[src/rtl/uart_apb_pkg.sv]
// Shared register map, interrupt bit positions and reset constants for the
// UART APB FIFO block.
package uart_apb_pkg;

  localparam logic [7:0] OFF_CON  = 8'h00;
  localparam logic [7:0] OFF_SE   = 8'h04;
  localparam logic [7:0] OFF_BRG  = 8'h08;
  localparam logic [7:0] OFF_DATA = 8'h0C;
  localparam logic [7:0] OFF_IE   = 8'h10;
  localparam logic [7:0] OFF_ISR  = 8'h14;
  localparam logic [7:0] OFF_THR  = 8'h18;
  localparam logic [7:0] OFF_LVL  = 8'h1C;

  localparam int ISR_TXLOW = 0;
  localparam int ISR_RXHI  = 1;
  localparam int ISR_RXOV  = 2;
  localparam int ISR_FE    = 3;
  localparam int ISR_PE    = 4;
  localparam int ISR_TXOV  = 5;
  localparam int ISR_RXUR  = 6;

  localparam logic [6:0]  ISR_STICKY_MASK = 7'h7C;
  localparam logic [15:0] THR_RST         = 16'h0100;

endpackage

[src/rtl/uart_sync_fifo.sv]
// Single-clock FIFO with extra-MSB pointers; head is presented combinationally.
// Flush and reset clear the pointers only, storage is left untouched.
module uart_sync_fifo #(
  parameter int DEPTH = 16,
  parameter int W     = 9
) (
  input  logic                     pclk,
  input  logic                     prst,
  input  logic                     push,
  input  logic                     pop,
  input  logic                     flush,
  input  logic [W-1:0]             din,
  output logic [W-1:0]             dout,
  output logic                     full,
  output logic                     empty,
  output logic [$clog2(DEPTH):0]   level
);

  localparam int AW = $clog2(DEPTH);

  logic [W-1:0] mem [DEPTH];
  logic [AW:0]  wr_ptr;
  logic [AW:0]  rd_ptr;
  logic         do_push;
  logic         do_pop;

  assign empty   = (wr_ptr == rd_ptr);
  assign full    = (wr_ptr[AW] != rd_ptr[AW]) && (wr_ptr[AW-1:0] == rd_ptr[AW-1:0]);
  assign level   = wr_ptr - rd_ptr;
  // full is checked before any same-cycle pop, so a push into a full FIFO is lost
  assign do_push = push & ~full;
  assign do_pop  = pop & ~empty;
  assign dout    = mem[rd_ptr[AW-1:0]];

  always_ff @(posedge pclk) begin
    if (prst || flush) begin
      wr_ptr <= '0;
      rd_ptr <= '0;
    end else begin
      if (do_push) wr_ptr <= wr_ptr + 1'b1;
      if (do_pop)  rd_ptr <= rd_ptr + 1'b1;
    end
  end

  always_ff @(posedge pclk) begin
    if (do_push) mem[wr_ptr[AW-1:0]] <= din;
  end

endmodule

[src/rtl/uart_apb_fifo.sv]
// APB register front-end for a UART core: config registers, interrupt status,
// and TX/RX character FIFOs.
module uart_apb_fifo
  import uart_apb_pkg::*;
#(
  parameter int TXFF_DEPTH = 16,
  parameter int RXFF_DEPTH = 16,
  parameter int DATA_W     = 9
) (
  input  logic              pclk,
  input  logic              prst,
  input  logic              psel,
  input  logic              penable,
  input  logic              pwrite,
  input  logic [7:0]        paddr,
  input  logic [31:0]       pwdata,
  output logic [31:0]       prdata,
  output logic              pready,
  output logic              pslverr,
  output logic [DATA_W-1:0] tx_data,
  output logic              tx_valid,
  input  logic              tx_rd,
  input  logic [DATA_W-1:0] rx_data,
  input  logic              rx_wr,
  input  logic              rx_fe,
  input  logic              rx_pe,
  input  logic              tx_busy,
  input  logic              rx_busy,
  output logic              uart_en,
  output logic              uart_d9,
  output logic              uart_bsel,
  output logic              uart_af,
  output logic [15:0]       uart_brg,
  output logic              uart_if
);

  localparam int TXLW = $clog2(TXFF_DEPTH) + 1;
  localparam int RXLW = $clog2(RXFF_DEPTH) + 1;

  logic        con_af;
  logic [2:0]  se;
  logic [15:0] brg;
  logic [6:0]  ie;
  logic [7:0]  tx_thr, rx_thr;
  logic [6:0]  sticky, sticky_set, w1c, isr;
  logic        if_q;

  logic access, addr_ok, wr_acc, rd_acc;
  logic sel_con, sel_se, sel_brg, sel_data, sel_ie, sel_isr, sel_thr, sel_lvl;

  logic              tx_push, tx_pop, tx_flush, tx_full, tx_empty;
  logic              rx_push, rx_pop, rx_flush, rx_full, rx_empty;
  logic [DATA_W-1:0] rx_dout;
  logic [TXLW-1:0]   tx_level;
  logic [RXLW-1:0]   rx_level;
  logic [8:0]        tx_lvl9, rx_lvl9;
  logic              unused_pwdata;

  assign unused_pwdata = ^pwdata[31:16];

  always_comb begin
    {sel_con, sel_se, sel_brg, sel_data, sel_ie, sel_isr, sel_thr, sel_lvl} = '0;
    addr_ok = 1'b1;
    case (paddr)
      OFF_CON:  sel_con  = 1'b1;
      OFF_SE:   sel_se   = 1'b1;
      OFF_BRG:  sel_brg  = 1'b1;
      OFF_DATA: sel_data = 1'b1;
      OFF_IE:   sel_ie   = 1'b1;
      OFF_ISR:  sel_isr  = 1'b1;
      OFF_THR:  sel_thr  = 1'b1;
      OFF_LVL:  sel_lvl  = 1'b1;
      default:  addr_ok  = 1'b0;
    endcase
  end

  assign access  = psel & penable & ~prst;
  assign wr_acc  = access & pwrite & addr_ok;
  assign rd_acc  = access & ~pwrite & addr_ok;
  assign pready  = 1'b1;
  assign pslverr = access & ~addr_ok;

  assign tx_valid = se[0] & ~tx_empty & ~prst;
  assign tx_push  = wr_acc & sel_data;
  assign tx_pop   = tx_rd & tx_valid;
  assign tx_flush = wr_acc & sel_con & pwdata[1];
  assign rx_push  = rx_wr & ~prst;
  assign rx_pop   = rd_acc & sel_data;
  assign rx_flush = wr_acc & sel_con & pwdata[2];

  uart_sync_fifo #(.DEPTH(TXFF_DEPTH), .W(DATA_W)) u_tx_fifo (
    .pclk(pclk), .prst(prst), .push(tx_push), .pop(tx_pop), .flush(tx_flush),
    .din(pwdata[DATA_W-1:0]), .dout(tx_data), .full(tx_full), .empty(tx_empty),
    .level(tx_level)
  );

  uart_sync_fifo #(.DEPTH(RXFF_DEPTH), .W(DATA_W)) u_rx_fifo (
    .pclk(pclk), .prst(prst), .push(rx_push), .pop(rx_pop), .flush(rx_flush),
    .din(rx_data), .dout(rx_dout), .full(rx_full), .empty(rx_empty),
    .level(rx_level)
  );

  assign tx_lvl9 = 9'(tx_level);
  assign rx_lvl9 = 9'(rx_level);

  always_comb begin
    sticky_set = '0;
    sticky_set[ISR_RXOV] = rx_push & rx_full;
    sticky_set[ISR_FE]   = rx_fe & ~prst;
    sticky_set[ISR_PE]   = rx_pe & ~prst;
    sticky_set[ISR_TXOV] = tx_push & tx_full;
    sticky_set[ISR_RXUR] = rx_pop & rx_empty;
    w1c = (wr_acc && sel_isr) ? pwdata[6:0] : '0;
    isr = sticky & ISR_STICKY_MASK;
    isr[ISR_TXLOW] = (tx_lvl9 <= {1'b0, tx_thr});
    isr[ISR_RXHI]  = (rx_lvl9 >= {1'b0, rx_thr}) && (rx_thr != 8'd0);
  end

  always_ff @(posedge pclk) begin
    if (prst) begin
      con_af           <= 1'b0;
      se               <= '0;
      brg              <= '0;
      ie               <= '0;
      {rx_thr, tx_thr} <= THR_RST;
      sticky           <= '0;
      if_q             <= 1'b0;
    end else begin
      if (wr_acc) begin
        if (sel_con)           con_af <= pwdata[0];
        if (sel_se)            se     <= pwdata[2:0];
        if (sel_brg && !se[0]) brg    <= pwdata[15:0];
        if (sel_ie)            ie     <= pwdata[6:0];
        if (sel_thr) begin
          tx_thr <= pwdata[7:0];
          rx_thr <= pwdata[15:8];
        end
      end
      // a set in the same cycle as its clear wins
      sticky <= ((sticky & ~w1c) | sticky_set) & ISR_STICKY_MASK;
      if_q   <= |(isr & ie);
    end
  end

  always_comb begin
    prdata = '0;
    if (rd_acc) begin
      case (paddr)
        OFF_CON:  prdata = {31'b0, con_af};
        OFF_SE:   prdata = {24'b0, tx_busy | rx_busy, ~rx_empty, ~tx_full, 2'b0, se};
        OFF_BRG:  prdata = {16'b0, brg};
        OFF_DATA: prdata = rx_empty ? 32'b0 : {{(32-DATA_W){1'b0}}, rx_dout};
        OFF_IE:   prdata = {25'b0, ie};
        OFF_ISR:  prdata = {25'b0, isr};
        OFF_THR:  prdata = {16'b0, rx_thr, tx_thr};
        OFF_LVL:  prdata = {7'b0, rx_lvl9, 7'b0, tx_lvl9};
        default:  prdata = '0;
      endcase
    end
  end

  assign uart_en   = se[0];
  assign uart_d9   = se[1];
  assign uart_bsel = se[2];
  assign uart_af   = con_af & se[0];
  assign uart_brg  = brg;
  assign uart_if   = if_q & ~prst;

endmodule

[config.mk]
export PLATFORM = ihp-sg13g2
export DESIGN_NAME = uart_apb_fifo
export DESIGN_NICKNAME = d
export VERILOG_FILES = /design/src/rtl/uart_apb_pkg.sv /design/src/rtl/uart_sync_fifo.sv /design/src/rtl/uart_apb_fifo.sv
export SDC_FILE = /design/constraint.sdc
export NUM_CORES = 1
export LEC_CHECK = 0
export BUFFER_PORTS_ARGS = -buffer_cell sg13g2_buf_2
export CORE_UTILIZATION = 45
export CTS_BUF_LIST = sg13g2_buf_8
export DETAILED_ROUTE_END_ITERATION = 8
export PLACE_DENSITY = 0.68
export SLEW_MARGIN = 20
export SYNTH_ARGS = -nofsm -noshare
export SYNTH_HDL_FRONTEND = slang
export SYNTH_HIERARCHICAL = 1
export SYNTH_SLANG_ARGS = --single-unit
export TNS_END_PERCENT = 20
[constraint.sdc]
create_clock -name pclk -period 4.8 [get_ports pclk]
set_clock_uncertainty 0.15 [all_clocks]
set_input_delay 0.24 -clock pclk [delete_from_list [all_inputs] [get_ports pclk]]
set_output_delay 0.24 -clock pclk [all_outputs]
set_load 0.005 [all_outputs]
; ---- Word level (Yosys, flattened, before mapping)
; Memory sizes are Yosys's and may differ from the RTL's. A register that Yosys moved wholly into a read port is not among the register bits.
; Index checks and enable logic that the tools add are counted.
[word_totals]
ff_bits = 71
ramBits = 288
in_bits = 60
elab_cells = 112
mem_count = 2
[memory_table]
columns = name, depth, width, rd, rd_ports_with_merged_regs, write_ports, line
row1 = u_rx_fifo.mem, 16, 9, 1, 1, 1, uart_sync_fifo.sv:21  ; logic [W-1:0] mem [DEPTH];
row2 = u_tx_fifo.mem, 16, 9, 1, 1, 1, uart_sync_fifo.sv:21
[classes]
addsub = 6
n_lt_le_gt_ge = 2
n_eq_ne = 13
n_mux = 20
bitwise = 39
reduce_logical = 17
[op_table]
columns = cell, count
row1 = case mux 21 bit (8 select lines), 1
row2 = equality test 8 x 5 -> 1 bit (second input constant), 4
row3 = AND 1 bit, 27
row4 = two-way mux 21 bit, 1
row5 = adder 5 x 1 -> 5 bit (second input constant), 4
row6 = equality test 8 x 4 -> 1 bit (second input constant), 2
row7 = two-way mux 4 bit, 4
row8 = AND 7 bit, 2
row9 = two-way mux 1 bit, 12
row10 = equality test 5 bit, 2
row11 = AND reduction 2 bit, 5
row12 = subtractor 5 bit, 2
row13 = two-way mux 9 bit, 1
row14 = equality test 4 bit, 2
row15 = equality test 8 x 3 -> 1 bit (second input constant), 1
row16 = greater-or-equal comparator 5 x 8 -> 1 bit, 1
row17 = <= comparator 5 x 8 -> 1 bit, 1
row18 = zero test 8 bit, 1
row19 = nonzero test 8 bit, 1
row20 = OR reduction 8 bit, 1
row21 = two-way mux 7 bit, 1
row22 = NOT 1 bit, 7
row23 = NOT 7 bit, 1
row24 = bitwise OR 7 bit, 1
row25 = other kinds (6), 12

; ---- Longest topological paths before layout
; Gate-level depths: netlist of run 1.
[depth]
ltp_word = 9
depth_mapped = 12

; ---- Cells and area by module
; The synthesis of run 1 kept the hierarchy.
[modules_own_cells]
columns = module, n_inst, cells_each, area_per_inst_um2, seq_area_each_um2
row1 = uart_sync_fifo (u_rx_fifo), 1, 507, 13638.8, 7740.2
row2 = uart_sync_fifo (u_tx_fifo), 1, 507, 13637.0, 7740.2
row3 = uart_apb_fifo, 1, 401, 5750.8, 2400.5

; ---- Worst setup path after synthesis of run 1
; Ideal clock, no wire load.
[synth_path]
kind = input port to flip-flop
start = in prst
end = mem u_tx_fifo.mem[1][0]
t_arrival_ns = 1.732
setup_slack_ns = 2.796
path_stages = 10
n_path_buf = 4
path_cell_list = buf_4 > nand3b_1 > or4_1 > buf_2 > nor3_1 > buf_1 > o21ai_1 > nor4_1 > buf_4 > mux2_1
[synth_between]
elab_chain_len = 8
[synth_rtl]
columns = element, line
row1 = "start, declared", uart_apb_fifo.sv:11  ; input logic prst,
row2 = NOT 1 bit, uart_apb_fifo.sv:77  ; assign access = psel & penable & ~prst;
row3 = AND 1 bit, uart_apb_fifo.sv:77
row4 = AND 1 bit (2 in series), uart_apb_fifo.sv:78  ; assign wr_acc = access & pwrite & addr_ok;
row5 = AND 1 bit, uart_apb_fifo.sv:84  ; assign tx_push = wr_acc & sel_data;
row6 = named net tx_push, uart_apb_fifo.sv:51  ; logic tx_push, tx_pop, tx_flush, tx_full, tx_empty;
row7 = AND 1 bit, uart_sync_fifo.sv:31  ; assign do_push = push & ~full;
row8 = two-way mux 1 bit, uart_sync_fifo.sv:46  ; if (do_push) mem[wr_ptr[AW-1:0]] <= din;
row9 = two-way mux 1 bit (not written as such), uart_sync_fifo.sv:46
row10 = "end, declared", uart_sync_fifo.sv:21
; The timed path passes the listed nets, and every way through them passes these cells.

==> results of run 1 <==
-- report_power, final --
group	switching [µW]	total [µW]	internal, µW
Sequential	23.0	4220	4200
Clock	739	1630	889
Combinational	126	228	102
-- per-stage QoR --
stage / hold slack [ps] / power [µW]
after global placement: 147.6 / 4468
after floorplan: 132.8 / 4407
after CTS: 4.619 / 6091
final: 32.18 / 6077
after global routing: 3.704 / 6232
after detailed placement: 151.9 / 4473
-- cells in the final DEF (no fill, tap or decap) --
master / synthesis / layout
nand2b_1: 16 / 16
a21oi_2: 10 / 10
buf_2: 32 / 96
and3_1: 4 / 4
xnor2_1: 26 / 26
nand2_2: 15 / 15
nor4_1: 8 / 8
nor2b_1: 23 / 23
mux4_1: 91 / 91
buf_8: 12 / 58
a22oi_1: 23 / 23
dfrbpq_1: 365 / 365
inv_1: 23 / 23
a21oi_1: 66 / 66
nand3b_1: 2 / 2
and2_1: 18 / 18
xor2_1: 10 / 10
or2_1: 4 / 4
dlygate4sd3_1: 0 / 20
nor2_1: 65 / 65
nor3_2: 5 / 5
buf_1: 90 / 135
nand3_1: 23 / 23
tielo: 1 / 11
nor3_1: 8 / 8
nand2_1: 95 / 95
nor2b_2: 1 / 1
o21ai_1: 27 / 27
or4_1: 1 / 1
nand4_1: 12 / 12
tiehi: 3 / 366
or3_2: 1 / 1
and4_1: 9 / 9
nor2_2: 4 / 4
mux2_1: 298 / 298
a221oi_1: 13 / 13
-- worst register-to-register path, stage delays in order, from the launching register on --
cell      delay (ps)
dfrbpq_1         260
xnor2_1          140
nand4_1          120
o21ai_1          190
nor4_1           850
buf_1            370
mux2_1           210
-- worst max-delay path by stage --
| stage | endpoint | slack (ps) | cells after the start |
|---|---|---|---|
| after detailed placement | u_tx_fifo/mem[2][8] | 1950 | 8 |
| after global placement | u_tx_fifo/mem[2][8] | 1990 | 8 |
| after floorplan | u_tx_fifo/mem[1][0] | 2800 | 10 |
| after CTS | prdata[3] | 1860 | 7 |
| after global routing | prdata[2] | 1760 | 7 |
| final | prdata[2] | 1910 | 7 |
-- cell families after synthesis --
family,count (synthesis),share of synthesized area (%)
compound gates,139,4.321
xor+xnor,36,1.582
buf+inv,168,4.670
flops,365,54.14
mux,389,26.87
other cells,4,0.08790
simple gates,314,8.329
-- final cells by class --
class                           count  area share [%]
Clock buffer                       58           3.613
Timing Repair Buffer              251           5.750
Inverter                           23          0.3307
Multi-Input combinational cell    878           35.85
Tie cell                          377           7.226
Sequential cell                   365           47.23
-- sequential cells by signal (all words and copies together) (netlist names), named ones only --
signal            cells
con_af                1
u_rx_fifo/wr_ptr      5
rx_thr                8
if_q                  1
uart_brg             16
sticky                5
u_tx_fifo/wr_ptr      5
se                    3
u_tx_fifo/mem       144
ie                    7
u_rx_fifo/rd_ptr      5
tx_thr                8
u_rx_fifo/mem       144
u_tx_fifo/rd_ptr      5
-- per-layer routing --
layer | GRT usage, % | vias up | routed length [µm]
Metal5 | 0 | - | 20
Metal2 | 20.93 | 5286 | 33590
Metal1 | - | 6144 | -
Metal3 | 12.60 | 182 | 24940
Metal4 | 0 | 3 | 1052
==> flow_metrics.env, run 1 <==
export IMPL_stdcell_count=1952
export IMPL_rr_worst_depth=6
export IMPL_max_cap_violations=0
export IMPL_dp_hpwl_um=45020
export IMPL_worstSetupEndpointType="output pin"
export IMPL_dpl_cell_area_um2=36170
export IMPL_path_class="flip-flop to output pin"
export IMPL_syn_instance_count=1415
export IMPL_final_nets=2011
export IMPL_synthFlopType="dfrbpq_1"
export IMPL_clock_latency_ps=300
export IMPL_ys_types=38
export IMPL_status="completed"
export IMPL_coreArea_um2=72530
export IMPL_yosysTopAreaCellShare_pct=54.14
export IMPL_cp_num_buf_inv=3
export IMPL_cp_required_ps=4410
export IMPL_vias=11615
export IMPL_htreeDepth=3
export IMPL_critPathTopFamily="buffers and inverters"
export IMPL_relSlewSlack_pct=59.73
export IMPL_die_w_um=305.9
export IMPL_grt_pass1_wl_um=90370
export IMPL_worst_pin_slew_ps=1010
export IMPL_setup_tns_final_ps=0
export IMPL_portBuffers=96
export IMPL_syn_area_per_cell_um2=23.34
export IMPL_cts_tree="done"
export IMPL_ctsHoldBuffers=20
export IMPL_worstReg2RegEnd="u_rx_fifo/mem[2][1]"
export IMPL_die_area_um2=93580
export IMPL_cts_resized_gates=0
export IMPL_ys_top_cells_by_area="dfrbpq_1 (54%), mux2_1 (16%), mux4_1 (10%)"
export IMPL_rows=71
export IMPL_synth_common_cells="dfrbpq_1 (365), mux2_1 (298), nand2_1 (95)"
export IMPL_drive_above_1_share_pct=9.734
export IMPL_hp_start="pwdata[8]"
export IMPL_wl_per_cell_um=30.53
export IMPL_worstPathArrival_ps=2500
export IMPL_die_h_um=305.9
export IMPL_yosysWarnings=5
export IMPL_register_area_um2=17880
export IMPL_seq_area_frac_synth_pct=54.14
export IMPL_rrSetupSlack_ps=2380
export IMPL_fin_area_um2=37860
export IMPL_p_leak_uw=2.366
export IMPL_critPathSlowestCell="buf_1"
export IMPL_multi_input_area_um2=13580
export IMPL_area_growth_pct=14.64
export IMPL_nFillCells=3863
export IMPL_r2r_start="u_rx_fifo/wr_ptr[1]"
export IMPL_ios=125
export IMPL_initial_utilization_pct=45.54
export IMPL_numCtsBuffers=55
export IMPL_grt_antenna_before_repair=0
export IMPL_cts_buffer_depth=3
export IMPL_first_pass_iters=4
export IMPL_place_worst_setup_slack_ps=1948
export IMPL_whs_endpoint="uart_brg[8]"
export IMPL_track_usage_pct=8.180
export IMPL_ant_nets=0
export IMPL_drc=0
export IMPL_max_freq_mhz=346.1
export IMPL_drv_fanout=0
export IMPL_finalHoldViolations=0
export IMPL_grt_max_degree=9
export IMPL_postCtsSetupBuffers=0
export IMPL_fin_util_pct=52.21
export IMPL_worstHoldPathType="primary input to flip-flop"
export IMPL_rsz0062_at_grt="no"
export IMPL_yosys_area_top_type="dfrbpq_1"
export IMPL_drtIter0Drc=526
export IMPL_finalMaxSlewViolations=0
export IMPL_clkTransAtPathRegs_ps=30
export IMPL_crit_path_max_incr_delay_ps=420
export IMPL_holdPathStages=3
export IMPL_cts_root_buf="buf_8"
export IMPL_setup_slack_ps=1911
export IMPL_via_per_inst=5.950
export IMPL_peakVddDrop_v=0.002248
export IMPL_antenna_cells=0
export IMPL_first_global_vias=12414
export IMPL_crit_fanout=8
export IMPL_grt_overflow=0
export IMPL_wl_um=59600
export IMPL_path_cells="buf_1, buf_1, mux4_1, mux4_1, a221oi_1, nor2_1, buf_2"
export IMPL_yosys_register_bits=365
export IMPL_power_density_nw_per_um2=160.5
export IMPL_gp_congestion=0.4960
export IMPL_cp_start_kind="flip-flop"
export IMPL_synth_most_common_cell="dfrbpq_1"
export IMPL_finalCriticalPeriod_ps=2889
export IMPL_finalSetupViolations=0
export IMPL_tap_cells=0
export IMPL_dp_cells=1874
export IMPL_clock_sinks=365
export IMPL_fin_crit_sh_pct=60.19
export IMPL_syn_area_um2=33030
(Power assumes the default switching activity.)
==> inputs of run 2 (changes only) <==
ABC_AREA = 1   (was unset)
clock period = 2.9 ns   (was 4.8 ns; I/O delays follow)
==> run 2 against run 1 <==
Net effect: hold slack better by 7.2 ps; sequential share of layout area is 2.6 points lower; register-to-register slack worse by 1500 ps; cell count is 54% higher; sequential power is 64% higher; die area is 7.0% higher; critical path depth is 6 higher; largest cell class unchanged.
==> flow_metrics.env, run 2 <==
export IMPL_status="completed"
export IMPL_cp_depth=13
export IMPL_fin_crit_sh_pct=81.45
export IMPL_ys_top_cells_by_area="dfrbpq_1 (50%), nand2_1 (12%), nand3_1 (8.4%)"
export IMPL_clock_latency_ps=310
export IMPL_place_worst_setup_slack_ps=680.2
export IMPL_relSlewSlack_pct=83.93
export IMPL_portBuffers=96
export IMPL_die_w_um=316.4
export IMPL_cts_buffer_depth=3
export IMPL_drive_above_1_share_pct=6.771
export IMPL_dp_hpwl_um=57740
export IMPL_die_area_um2=100100
export IMPL_synth_compound_area_share_pct=11.31
export IMPL_first_global_vias=17180
export IMPL_yosys_register_bits=365
export IMPL_final_common_cell="nand2_1"
export IMPL_wl_per_cell_um=24.56
export IMPL_yosysWarnings=5
export IMPL_rrSetupSlack_ps=920
export IMPL_drv_fanout=0
export IMPL_ys_types=30
export IMPL_worstPathArrival_ps=2070
export IMPL_track_usage_pct=9.612
export IMPL_syn_instance_count=2421
export IMPL_area_growth_pct=12.47
export IMPL_worstHoldPathType="primary input to flip-flop"
export IMPL_syn_area_per_cell_um2=14.72
export IMPL_path_cells="buf_1, buf_1, buf_1, nand2_1, nand3_1, nand3_1, and2_1, a22oi_1, nand2_1, nand2_1, nor2_1, nor2_1, buf_2"
export IMPL_numCtsBuffers=56
export IMPL_die_h_um=316.4
export IMPL_synth_area_mux_share_pct=0
export IMPL_tap_cells=0
export IMPL_initial_utilization_pct=45.38
export IMPL_clock_sinks=365
export IMPL_cp_num_buf_inv=4
export IMPL_max_cap_violations=0
export IMPL_final_nets=3056
export IMPL_synthXorXnorAreaFrac_pct=0.9774
export IMPL_cp_endpoint="prdata[6]"
export IMPL_crit_fanout=8
export IMPL_worstReg2RegEnd="u_tx_fifo/mem[6][6]"
export IMPL_synth_simple_area_share_pct=27.65
export IMPL_cp_required_ps=2610
export IMPL_antenna_cells=0
export IMPL_worst_pin_slew_ps=402.9
export IMPL_clkTransAtPathRegs_ps=30
export IMPL_synthFlopType="dfrbpq_1"
export IMPL_yosys_area_top_type="dfrbpq_1"
export IMPL_syn_area_um2=35640
export IMPL_rsz0062_at_grt="no"
export IMPL_p_leak_uw=2.551
export IMPL_coreArea_um2=78550
export IMPL_max_freq_mhz=423.4
export IMPL_grt_pass1_wl_um=114500
export IMPL_via_per_inst=5.669
export IMPL_gp_congestion=0.5670
export IMPL_postCtsSetupBuffers=0
export IMPL_synth_comb_area_leader="simple AND/OR/NAND/NOR gates"
export IMPL_final_cell_mix="nand2_1 (591), tiehi (366), dfrbpq_1 (365), nand3_1 (330), o21ai_1 (270)"
export IMPL_grt_max_degree=9
export IMPL_rr_worst_depth=11
export IMPL_drtIter0Drc=1049
export IMPL_rows=74
export IMPL_first_pass_iters=5
export IMPL_critPathTopFamily="buffers and inverters"
export IMPL_synth_most_common_cell="nand2_1"
export IMPL_path_class="flip-flop to output pin"
export IMPL_peakVddDrop_v=0.01004
export IMPL_critPathSlowestCell="dfrbpq_1"
export IMPL_yosysTopAreaCellShare_pct=50.17
export IMPL_grt_antenna_before_repair=0
export IMPL_worstSetupEndpointType="output pin"
export IMPL_cp_start_kind="flip-flop"
export IMPL_setup_tns_final_ps=0
export IMPL_r2r_start="u_tx_fifo/wr_ptr[1]"
export IMPL_finalCriticalPeriod_ps=2362
export IMPL_ctsHoldBuffers=22
export IMPL_finalSetupViolations=0
export IMPL_ios=125
export IMPL_htreeDepth=3
export IMPL_grt_overflow=0
export IMPL_cts_root_buf="buf_8"
export IMPL_power_density_nw_per_um2=249.9
export IMPL_wl_um=73640
export IMPL_cts_resized_gates=0
export IMPL_crit_path_max_incr_delay_ps=220
export IMPL_finalHoldViolations=0
export IMPL_ant_nets=0
export IMPL_drc=0
export IMPL_vias=16997
export IMPL_cts_tree="done"
export IMPL_seq_area_frac_synth_pct=50.17
export IMPL_setup_slack_ps=537.9
export IMPL_finalMaxSlewViolations=0
export IMPL_synth_common_cells="nand2_1 (591), dfrbpq_1 (365), nand3_1 (330)"
run 2: kinds of logic (layout without fill, tap and decap cells):
| logic type | Yosys count | count (layout) |
|---|---|---|
| AO/OA/AOI/OAI | 439 | 439 |
| XOR/XNOR | 24 | 24 |
| buffers and inverters | 381 | 585 |
| flip-flops | 365 | 365 |
| other | 4 | 377 |
| AND/OR/NAND/NOR | 1208 | 1208 |
run 2: metal layers:
metal   wire [µm]  share of wire (%)  track usage (%)  vias to the layer above
Metal1          -                  -                -                     8941
Metal2      37920                 51            23.11                     7629
Metal3      32890                 45            15.74                      423
Metal4       2818                3.8           0.2642                        4
Metal5          9              0.012                0                        -
run 2: how the worst min path moves through the flow:
stage | start | to | slack, ps | cells past startpoint
floorplan | rx_fe | sticky[3] | 90 | 2
CTS | rx_data[5] | u_rx_fifo/mem[15][5] | 3 | 3
finish | rx_data[5] | u_rx_fifo/mem[15][5] | 40 | 3
global placement | u_rx_fifo/mem[4][3] | u_rx_fifo/mem[4][3] | 120 | 2
detailed placement | u_rx_fifo/mem[4][0] | u_rx_fifo/mem[4][0] | 130 | 2
global route | rx_data[5] | u_rx_fifo/mem[15][5] | 10 | 3
run 2: final cells by class:
class                           instances  area (µm²)
Clock buffer                           57        1344
Clock inverter                          3       34.47
Fill cell                            4594       38460
Inverter                              187        1023
Multi-Input combinational cell       1671       14240
Sequential cell                       365       17880
Tie cell                              377        2736
Timing Repair Buffer                  338        2830
run 2: power by group:
part           switching [µW]  internal [µW]  total [µW]
Combinational             228           99.6         328
Clock                    1290           1460        2750
Sequential               28.8           6910        6940
run 2: tightest hold or removal path, delay by kind of cell:
family                 cells  cell delay (ps)
AO/OA/AOI/OAI              1              100
buffers and inverters      2              230
run 2: through the flow:
| step | hold slack (ps) | total power, µW | util [%] | instances | area, µm² |
|---|---|---|---|---|---|
| 6_report | 39.43 | 10020 | 51.04 | 2998 | 40090 |
| 5_1_grt | 13.02 | 10270 | 51.04 | 2998 | 40090 |
| 4_1_cts | 2.880 | 10030 | 51.04 | 2998 | 40090 |
| 3_5_place_dp | 125.9 | 7314 | 48.82 | 2916 | 38350 |
| 3_3_place_gp | 122.4 | 7306 | 48.82 | 2916 | 38350 |
| 2_1_floorplan | 89.54 | 7208 | - | 2794 | 38350 |
==> inputs of run 3 (changes only) <==
ABC_AREA = 0   (was 1)
PLACE_DENSITY = 0.71   (was 0.68)
clock period = 1.9 ns   (was 2.9 ns; I/O delays follow)
==> run 3 against run 2 <==
Net effect: cell area down 2.2%; combinational power is 87% higher; via count decreased by 28%; flip-flop and latch count stayed put; die area down 6.5%; first-iteration DRC count fell by 40%; global-route usage fell by 1.2 points; cell count fell by 32%; non-clock buffer count grew 12; the run now ends with setup timing unresolved; hold slack better by 23 ps; largest power group unchanged; utilization increased by 3.0 points; sequential share of layout area grew 1.1 points.
==> flow_metrics.env, run 3 (synthesized netlist as in run 1, its figures left out) <==
export IMPL_path_class="flip-flop to output pin"
export IMPL_die_area_um2=93580
export IMPL_drc=0
export IMPL_worstHoldPathType="primary input to flip-flop"
export IMPL_stdcell_count=2053
export IMPL_metal2_length_um=33260
export IMPL_cts_buffer_depth=3
export IMPL_crit_fanout=6
export IMPL_rr_worst_depth=9
export IMPL_drtIter0Drc=628
export IMPL_clock_latency_ps=320
export IMPL_dp_cells=1928
export IMPL_final_nets=2110
export IMPL_setup_slack_ps=-124.3
export IMPL_rsz0062_at_grt="yes"
export IMPL_dp_hpwl_um=46110
export IMPL_grt_antenna_before_repair=0
export IMPL_cp_endpoint="prdata[1]"
export IMPL_final_common_cell="tiehi"
export IMPL_grt_pass1_wl_um=93570
export IMPL_nFillCells=3746
export IMPL_final_cell_mix="tiehi (366), dfrbpq_1 (351), mux2_1 (298), buf_1 (155), buf_2 (140)"
export IMPL_crit_start="u_rx_fifo/wr_ptr[1]"
export IMPL_peakVddDrop_v=0.005676
export IMPL_grt_overflow=0
export IMPL_place_worst_setup_slack_ps=-86.24
export IMPL_cp_required_ps=1650
export IMPL_wl_um=61120
export IMPL_p_leak_uw=2.316
export IMPL_first_pass_iters=5
export IMPL_finalMaxSlewViolations=0
export IMPL_track_usage_pct=8.454
export IMPL_wl_metal3_um=25880
export IMPL_worst_pin_slew_ps=376.4
export IMPL_ant_nets=0
export IMPL_cp_start_kind="flip-flop"
export IMPL_fin_crit_sh_pct=106.5
export IMPL_clock_sinks=365
export IMPL_coreArea_um2=72530
export IMPL_violations="setup timing"
export IMPL_r2r_start="u_rx_fifo/rd_ptr[0]"
export IMPL_vias=12172
export IMPL_relSlewSlack_pct=84.99
export IMPL_ios=125
export IMPL_worstReg2RegEnd="u_rx_fifo/mem[2][8]"
export IMPL_cts_tree="done"
export IMPL_grt_max_degree=9
export IMPL_status="finished with violations"
export IMPL_cts_root_buf="buf_8"
export IMPL_first_global_vias=12904
export IMPL_antenna_cells=0
export IMPL_wl_per_cell_um=29.77
export IMPL_power_density_nw_per_um2=392.3
export IMPL_clkTransAtPathRegs_ps=30
export IMPL_die_h_um=305.9
export IMPL_portBuffers=96
export IMPL_htreeDepth=3
export IMPL_initial_utilization_pct=45.54
export IMPL_worstPathArrival_ps=1780
export IMPL_max_freq_mhz=494.0
export IMPL_drv_fanout=0
export IMPL_rows=71
export IMPL_drive_above_1_share_pct=14.17
export IMPL_gp_congestion=0.4861
export IMPL_finalCriticalPeriod_ps=2024
export IMPL_numCtsBuffers=55
export IMPL_wl_metal4_um=1942
export IMPL_finalSetupViolations=4
export IMPL_area_growth_pct=18.75
export IMPL_tap_cells=0
export IMPL_finalHoldViolations=0
export IMPL_worstSetupEndpointType="output pin"
export IMPL_die_w_um=305.9
export IMPL_max_cap_violations=0
export IMPL_rrSetupSlack_ps=130
export IMPL_via_per_inst=5.929
run 3: cell types whose count changed in the layout (fill, tap and decap cells not counted), sizes merged, moves of 12 or more:
cell    before  now
a21oi      143   76
nor2       119   69
a221oi       1   13
mux4         0   91
mux2         0  298
nand3      330   23
o21ai      270   27
nand4        0   12
nand2b      66   16
nor3        52   13
inv        190   26
nand2      610  110
run 3: layout make-up:
cell class	instances	area, µm²	area share (%)
clock inverter	3	16.33	0.04164
tie	377	2736	6.976
multi-input combinational	878	13680	34.88
inverter	23	128.8	0.3285
sequential	365	17910	45.66
clock buffer	57	1344	3.428
timing repair buffer	350	3409	8.693
run 3: report_power, final:
part	internal [µW]	total [µW]	switching [µW]
registers	10600	10700	55.1
logic	279	615	336
clock network	2210	4110	1900
run 3: repair_timing:
item / 4_1_cts / 5_1_grt
pin swaps: 19 / 22
endpoints found under the setup margin: 9 / 120
hold buffers: 33 / 0
setup buffers: 12 / 21
endpoints found under the hold margin: 137 / 0
resized for setup: 33 / 28
run 3: worst min path at each step:
stage	startpoint	to	slack [ps]	depth (start not counted)
floorplan	rx_fe	sticky[3]	40	2
global placement	rx_pe	sticky[4]	110	3
detailed placement	rx_fe	sticky[3]	120	3
CTS	tx_rd	u_tx_fifo/rd_ptr[3]	40	6
global route	tx_rd	u_tx_fifo/rd_ptr[3]	70	6
finish	tx_rd	u_tx_fifo/rd_ptr[3]	60	6
run 3: worst max-delay path: stages, from the launching register on:
cell and delay, ps:
dfrbpq_2 220, xnor2_1 160, xnor2_1 180, nand2b_1 90, a221oi_1 170, a221oi_1 80
o21ai_1 110, buf_2 120, nand3_1 100, a21oi_2 120, buf_2 110
run 3: metal layers:
metal	GRT usage (%)	vias to the layer above	share of wire (%)
Metal2	21.19	5528	54
Metal1	-	6357	-
Metal3	13.18	283	42
Metal5	0	-	0.056
Metal4	0.2407	4	3.2
run 3: stage by stage:
| step | util, % | power, µW | area [µm²] | TNS [ps] | hold WS, ps |
|---|---|---|---|---|---|
| after floorplan | - | 11130 | 35730 | 0 | 39.54 |
| after global placement | 50.74 | 11300 | 36800 | -1637 | 112.2 |
| after detailed placement | 50.74 | 11320 | 36800 | -3024 | 116.9 |
| after CTS | 53.66 | 15420 | 38920 | -444.9 | 36.11 |
| after global routing | 54.08 | 15790 | 39220 | -1317 | 66.07 |
| final | 54.08 | 15380 | 39220 | -232.7 | 62.73 |
